## config.mk

```make
export PLATFORM = asap7
export DESIGN_NAME = yd_int_ctrl
export DESIGN_NICKNAME = d
export VERILOG_FILES = /design/src/rtl/yd_int_ctrl.sv
export SDC_FILE = /design/constraint.sdc
export NUM_CORES = 1
export LEC_CHECK = 0
export BUFFER_PORTS_ARGS = -buffer_cell BUFx4_ASAP7_75t_R
export CORE_ASPECT_RATIO = 1.5
export CORE_MARGIN = 3
export CORE_UTILIZATION = 42
export CORNER = TC
export CTS_CLUSTER_SIZE = 24
export DETAILED_ROUTE_END_ITERATION = 7
export PLACE_DENSITY = 0.81
export SYNTH_ARGS = -nofsm -noshare
export SYNTH_HDL_FRONTEND = slang
export SYNTH_SLANG_ARGS = --single-unit
```

## constraint.sdc

```tcl
# times in ps, capacitances in fF
create_clock -name clk -period 245 [get_ports clk]
set_clock_uncertainty 5 [all_clocks]
set_input_delay 24.5 -clock clk [delete_from_list [all_inputs] [get_ports clk]]
set_output_delay 24.5 -clock clk [all_outputs]
set_load 1 [all_outputs]
```

## src/rtl/yd_int_ctrl.sv

```systemverilog
// yd_int_ctrl: single-source interrupt controller for the Yduck 16-bit core.
// It sits between the core's two register-file write ports and the register file.
// On an accepted interrupt it takes over both write ports for one cycle. Port 0
// writes the vector into the PC register. Port 1 saves the current PC.
// The "in interrupt" state stays set until the ISR jumps back to the saved PC.
//
// Optional build macro YD_INT_PENDING_EN adds a pending flop. A request that
// arrives while the controller is not ready is latched and serviced at the
// first ready cycle. Without the macro, the source must hold int_vld.
//
// Handshake: int_vld/int_rdy complete in the same cycle (acc = req & int_rdy).
// int_rdy never depends on int_vld. The source may drop int_vld only after a
// cycle in which both were high.
module yd_int_ctrl #(
    parameter int              DW        = 16,
    parameter int              AW        = 4,
    parameter logic [AW-1:0]   PC_ADDR   = 4'hF,
    parameter logic [AW-1:0]   SAVE_ADDR = 4'hE,
    parameter logic [DW-1:0]   INT_VEC   = 16'h0010
) (
    input  logic          clk,
    input  logic          rst,
    input  logic          int_vld,
    output logic          int_rdy,
    input  logic [DW-1:0] PC,
    input  logic          jpc,
    output logic          int_jpc,
    output logic          inp,
    input  logic [DW-1:0] din0,
    input  logic [AW-1:0] waddr0,
    input  logic          we0,
    input  logic [DW-1:0] din1,
    input  logic [AW-1:0] waddr1,
    input  logic          we1,
    output logic [DW-1:0] int_din0,
    output logic [AW-1:0] int_waddr0,
    output logic          int_we0,
    output logic [DW-1:0] int_din1,
    output logic [AW-1:0] int_waddr1,
    output logic          int_we1
);

    logic          inp_q, inp_d;
    logic [DW-1:0] epc_q, epc_d;
    logic          req;
    logic          acc;
    logic          ret;

`ifdef YD_INT_PENDING_EN
    logic          pending_q, pending_d;
`endif

    // Handshake decode: ready, effective request, accept and return detection.
    always_comb begin
        int_rdy = ~rst & ~inp_q & ~jpc;
`ifdef YD_INT_PENDING_EN
        req     = int_vld | pending_q;
`else
        req     = int_vld;
`endif
        acc     = req & int_rdy;
        ret     = inp_q & jpc & we0 & (waddr0 == PC_ADDR) & (din0 == epc_q);
    end

    // Write-port mux: pass the core through, or hijack both ports on accept.
    // The squashed core writes re-execute after return, because their PC is
    // the value that gets saved.
    always_comb begin
        int_din0   = din0;
        int_waddr0 = waddr0;
        int_we0    = we0;
        int_din1   = din1;
        int_waddr1 = waddr1;
        int_we1    = we1;
        int_jpc    = jpc;
        if (acc) begin
            int_din0   = INT_VEC;
            int_waddr0 = PC_ADDR;
            int_we0    = 1'b1;
            int_din1   = PC;
            int_waddr1 = SAVE_ADDR;
            int_we1    = 1'b1;
            int_jpc    = 1'b1;
        end
    end

    // Next-state logic. Priority is rst > ret > acc.
    // acc and ret are mutually exclusive, because int_rdy is low while inp is set.
    always_comb begin
        inp_d = inp_q;
        epc_d = epc_q;
        if (rst) begin
            inp_d = 1'b0;
            epc_d = '0;
        end else if (ret) begin
            inp_d = 1'b0;
        end else if (acc) begin
            inp_d = 1'b1;
            epc_d = PC;
        end
    end

`ifdef YD_INT_PENDING_EN
    // Pending latch: remember a request that arrived while not ready.
    always_comb begin
        pending_d = pending_q;
        if (rst) begin
            pending_d = 1'b0;
        end else if (acc) begin
            pending_d = 1'b0;
        end else if (int_vld & ~int_rdy) begin
            pending_d = 1'b1;
        end
    end

    // Pending flop.
    always_ff @(posedge clk) begin
        pending_q <= pending_d;
    end
`endif

    // State registers.
    always_ff @(posedge clk) begin
        inp_q <= inp_d;
        epc_q <= epc_d;
    end

    assign inp = inp_q;

endmodule

```

==> impl_metrics.tcl, run 1 <==
set metrics [dict create \
    status "finished, violations left" \
    violations "setup timing" \
    ant_nets 0 \
    crit_start "inp$_SDFFE_PP0P_" \
    worstSetupPathType "flip-flop to output port" \
    wire_per_inst_um 2.306 \
    synth.yosys.seq_area_share 0.2690 \
    utilization 0.8276 \
    grt_max_degree 18 \
    rsz0062_at_grt "true" \
    p_leak_nw 38.41 \
    timing.rr.start "inp$_SDFFE_PP0P_" \
    yosys.area_share.simple 0.3386 \
    p_clk_frac 0.165 \
    synth_cells 149 \
    synth_warnings 1 \
    post_synth_fa_ha_maj_area_fraction 0 \
    cp-start-kind "flip-flop" \
    worstSetupEndpointType "output port" \
    numCtsBuffers 3 \
    power_density_nw_per_um2 7315 \
    synth-seq-cells 17 \
    placedCellCount 312 \
    postLayoutSetupSlackWorst_ps -41.80 \
    h-tree-depth 1 \
    drive_gt1_frac 0.8145 \
    slew_headroom 0.8648 \
    min_period_ps 286.8 \
    ys_types 23 \
    hold_class "primary input to flip-flop" \
    ir_drop_v 0.003890 \
    die_y_um 14.11 \
    drc_errors 0 \
    critPathArrivalTime_ps 257 \
    combPwrFrac 0.486 \
    clockRootBuffer "BUFx2" \
    grt_pass1_vias 1912 \
    hpwl_um 647.4 \
    clock_sinks 17 \
    numPortBuffers 106 \
    period_share 1.171 \
    placementRows 29 \
    cts_max_path_buffers 2 \
    slew_violations 0 \
    io_pins 107 \
    p_sw_frac 0.2538 \
    cts_tree "done" \
    initialDrtViolationCount 13 \
    layout.cells.non_filler 333 \
    p_sw_mw 0.06431 \
    routed_wirelength_um 768 \
    die_w_um 11.41 \
    firstDrtPassIters 2 \
    grt-ovfl-total 0 \
    finalWeightedCongestion 0.4921 \
    final.setup.tns_ps -1511 \
    fmax_mhz 3487 \
    final_cell_mix "80 x BUFx4, 37 x BUFx6f, 25 x AND2x2" \
    cts.clk_slew.worst_paths_ps 30 \
    synth_compound_area_frac 0.1883 \
    drt-vias-per-instance 5.598 \
    insertion_delay_ps 45 \
    grt_pass1_wl_um 1081 \
    dieArea_um2 161.0 \
    crit_required_ps 216 \
    placed_cell_area_um2 30.81 \
    hold_start "rst" \
    syn_area_um2 18.43 \
    initial_core_util 0.4403 \
    layout_commonest_cell "BUFx4" \
    internal-power_mw 0.1891 \
    sequentialPowerShare 0.349 \
    final_nets 338 \
    worst_slew_pin_slew_ps 43.28 \
    post-route-cell-area_um2 34.64 \
    n_antenna_cell 0 \
    track_usage 0.05490 \
    core_um2 41.86 \
    path_max_fanout 17 \
    num_vias 1864 \
    avgSynthCellArea_um2 0.1237 \
    area_growth_pct 87.98 \
    finalSetupViolCount 47 \
    dp_slack_ps 10.71 \
    synth_comb_area_leader "simple AND/OR/NAND/NOR gates" \
    hold_violations 0 \
    maxCapViolations 0 \
    synth_xor_xnor_area_share 0.1392 \
    syn_nets 211 \
]
worst paths after layout:
check	endpoint	slack (ps)	cells after the start
min	epc_q[7]$_SDFFE_PP0P_	8	3
max	int_din1[11]	-42	5
min reg2reg	epc_q[7]$_SDFFE_PP0P_	68	2
max reg2reg	epc_q[15]$_SDFFE_PP0P_	-16	8
cells by family (layout without fill, tap and decap cells):
logic type / Yosys count / in the layout
and+or+nand+nor: 69 / 69
buffers and inverters: 13 / 139
AOI/OAI and AO/OA: 34 / 34
xor gates and xnor gates: 16 / 16
DFF: 17 / 17
state kept, by name, summed over array words and instances (netlist names):
register,count
inp,1
epc_q,16
power by group through the flow:
stage | Combinational (mW) | Clock [mW] | Sequential [mW]
floorplan | 0.0465 | 0 | 0.0918
global placement | 0.107 | 0 | 0.0921
detailed placement | 0.107 | 0 | 0.0921
CTS | 0.119 | 0.0418 | 0.0886
global route | 0.129 | 0.0447 | 0.0887
finish | 0.123 | 0.0417 | 0.0886
synthesized netlist by cell type:
master    number  share of area
AND2x2        30           0.14
AND2x4         1         0.0079
AND3x1         2         0.0095
AND4x1         5          0.028
AND4x2         1         0.0063
AND5x1         1         0.0063
AO21x1         3          0.014
AO21x2        12          0.066
AOI21x1        2          0.013
BUFx12f        1          0.014
BUFx2          5          0.020
BUFx6f         2          0.016
DFFHQNx1      17           0.27
INVx1          3         0.0071
INVx2          1         0.0032
INVx4          1         0.0047
NAND2x1        2         0.0095
NOR2x1        15          0.071
OA21x2        16          0.089
OAI21x1        1         0.0063
OR2x2         11          0.052
OR4x1          1         0.0055
XOR2x2        16           0.14
stage by stage:
stage	hold slack, ps	total power [mW]
detailed placement	43.27	0.1991
floorplan	14.21	0.1383
global route	5.653	0.2622
CTS	6.109	0.2495
finish	7.862	0.2534
global placement	43.54	0.1987
final cells by class:
type / instances / area, um2
Timing Repair Buffer: 130 / 14.80
Multi-Input combinational cell: 119 / 12.63
Fill cell: 208 / 7.217
Sequential cell: 17 / 4.957
Tap cell: 58 / 1.691
Clock buffer: 4 / 0.2916
Inverter: 5 / 0.2770
worst max-delay path, cell delays in order (launching register included):
cell      delay [ps]
DFFHQNx1          70
INVx2             15
OR4x1             43
BUFx6f            28
AO21x2            26
BUFx4             26
what timing repair did:
item / in CTS / in global routing
setup endpoints to repair: 43 / 50
cloned: 1 / 0
hold buffers: 1 / 0
pin swaps: 3 / 2
endpoints found under the hold margin: 1 / 0
setup buffers: 12 / 3
gates resized for setup: 53 / 20
routing by layer:
| layer | vias up | wire, um | GRT usage |
|---|---|---|---|
| M3 | 140 | 314 | 0.09857 |
| M4 | 83 | 105 | 0.03847 |
| M5 | 2 | 160 | 0.06561 |
| M1 | 738 | - | - |
| M7 | - | 0 | 0 |
| M6 | 0 | 0 | 0 |
| M2 | 901 | 188 | 0.07401 |
(Power assumes the default switching activity.)
==> inputs of run 2 (changes only) <==
--- a/config.mk
+++ b/config.mk
@@ -12,6 +12,8 @@
 export CORNER = TC
 export CTS_CLUSTER_SIZE = 24
 export DETAILED_ROUTE_END_ITERATION = 7
+export HOLD_SLACK_MARGIN = 2.0
+export MAX_ROUTING_LAYER = M5
 export PLACE_DENSITY = 0.81
 export SYNTH_ARGS = -nofsm -noshare
 export SYNTH_HDL_FRONTEND = slang
==> impl_metrics.tcl, run 2 (synthesis gave the netlist of run 1 again) <==
set metrics [dict create \
    status "finished, violations left" \
    violations "setup timing" \
    num_vias 1805 \
    critPathArrivalTime_ps 250 \
    path_max_fanout 17 \
    clock_sinks 17 \
    postLayoutSetupSlackWorst_ps -34.80 \
    min_period_ps 279.8 \
    period_share 1.142 \
    die_y_um 14.11 \
    initialDrtViolationCount 25 \
    hold_class "primary input to flip-flop" \
    wire_per_inst_um 2.263 \
    drc_errors 0 \
    power_density_nw_per_um2 7298 \
    final.setup.tns_ps -1200 \
    layout.cells.non_filler 331 \
    cts_tree "done" \
    fmax_mhz 3574 \
    finalSetupViolCount 43 \
    crit_required_ps 216 \
    grt_pass1_vias 1880 \
    largest_reg_flops 16 \
    post-route-cell-area_um2 34.58 \
    insertion_delay_ps 44 \
    worstSetupPathType "flip-flop to output port" \
    initial_core_util 0.4403 \
    ant_nets 0 \
    final_nets 336 \
    dieArea_um2 161.0 \
    area_growth_pct 87.66 \
    ir_drop_v 0.004645 \
    finalPower_mw 0.2524 \
    rsz0062_at_grt "true" \
    placementRows 29 \
    io_pins 107 \
    maxCapViolations 0 \
    cpMaxStageDelayCell "DFFHQNx1" \
    slew_headroom 0.8662 \
    drive_gt1_frac 0.8095 \
    worstPathCellList "INVx2, OR4x1, BUFx6f, AO21x2, BUFx4" \
    numPortBuffers 106 \
    routed_wirelength_um 749 \
    placedCellCount 312 \
    die_w_um 11.41 \
    core_um2 41.86 \
    n_antenna_cell 0 \
    grt_pass1_wl_um 1094 \
    worst_slew_pin_slew_ps 42.81 \
    finalWeightedCongestion 0.5073 \
    placed_cell_area_um2 30.81 \
    drt-vias-per-instance 5.453 \
    layout_commonest_cell "BUFx4" \
    track_usage 0.07103 \
    cp-start-kind "flip-flop" \
    cts.clk_slew.worst_paths_ps 29 \
    grt_max_degree 18 \
    h-tree-depth 1 \
    clockRootBuffer "BUFx2" \
    cpLargestDelayFamily "buffers and inverters" \
    hpwl_um 649.2 \
    numCtsBuffers 3 \
    worstSetupEndpointType "output port" \
    cpPeakStageDelay_ps 66 \
    final_cell_mix "80 x BUFx4, 29 x BUFx6f, 17 x DFFHQNx1" \
    p_leak_nw 38.05 \
    slew_violations 0 \
    hold_violations 0 \
    cts_max_path_buffers 2 \
    grt-ovfl-total 0 \
    firstDrtPassIters 2 \
    fin_hold_ws_ps 6.330 \
    regMostFlops "epc_q" \
    crit_buf_inv 3 \
]
run 2: metrics by stage:
stage | util | setup WS (ps)
2_1_floorplan | - | 32.70
3_3_place_gp | 0.7360 | 9.760
3_5_place_dp | 0.7360 | 10.31
4_1_cts | 0.8262 | -33.95
5_1_grt | 0.8262 | -45.62
6_report | 0.8262 | -34.80
run 2: worst paths after layout:
kind | from | endpoint | slack [ps] | cells past startpoint
worst max register to register | inp$_SDFFE_PP0P_ | epc_q[0]$_SDFFE_PP0P_ | 9 | 6
worst max-delay path | inp$_SDFFE_PP0P_ | int_din1[11] | -35 | 5
worst min-delay path | rst | epc_q[7]$_SDFFE_PP0P_ | 6 | 3
worst min register to register | epc_q[7]$_SDFFE_PP0P_ | epc_q[7]$_SDFFE_PP0P_ | 67 | 2
run 2: cell type report:
class                   count  area [um2]
repair buffers            128       14.27
multi-input cells         119       13.09
fillers                   201       7.275
flip-flops and latches     17       4.957
well taps                  58       1.691
clock buffers               4      0.2916
inverters                   5      0.2770
run 2: per-layer routing:
metal,track usage,wire (um)
M7,-,0
M6,-,0
M5,0.05020,134
M4,0.02903,83
M3,0.1073,328
M2,0.08406,203
run 2: tightest hold or removal path, stage by stage:
cell,delay [ps]
BUFx2,13
BUFx4,25
AOI21x1,9
run 2: power by group:
part           switching (mW)  internal [mW]  total [mW]
logic                  0.0368         0.0857       0.122
clock network          0.0248         0.0167      0.0415
registers             0.00261         0.0859      0.0885
total                  0.0642          0.188       0.252
run 2: what timing repair did:
| item | 4_1_cts | 5_1_grt |
|---|---|---|
| hold buffers | 1 | 0 |
| gates cloned | 1 | 0 |
| endpoints found under the setup margin | 43 | 47 |
| resized for setup | 68 | 5 |
| pin swaps | 13 | 4 |
| endpoints found under the hold margin | 1 | 0 |
| setup buffers | 14 | 0 |
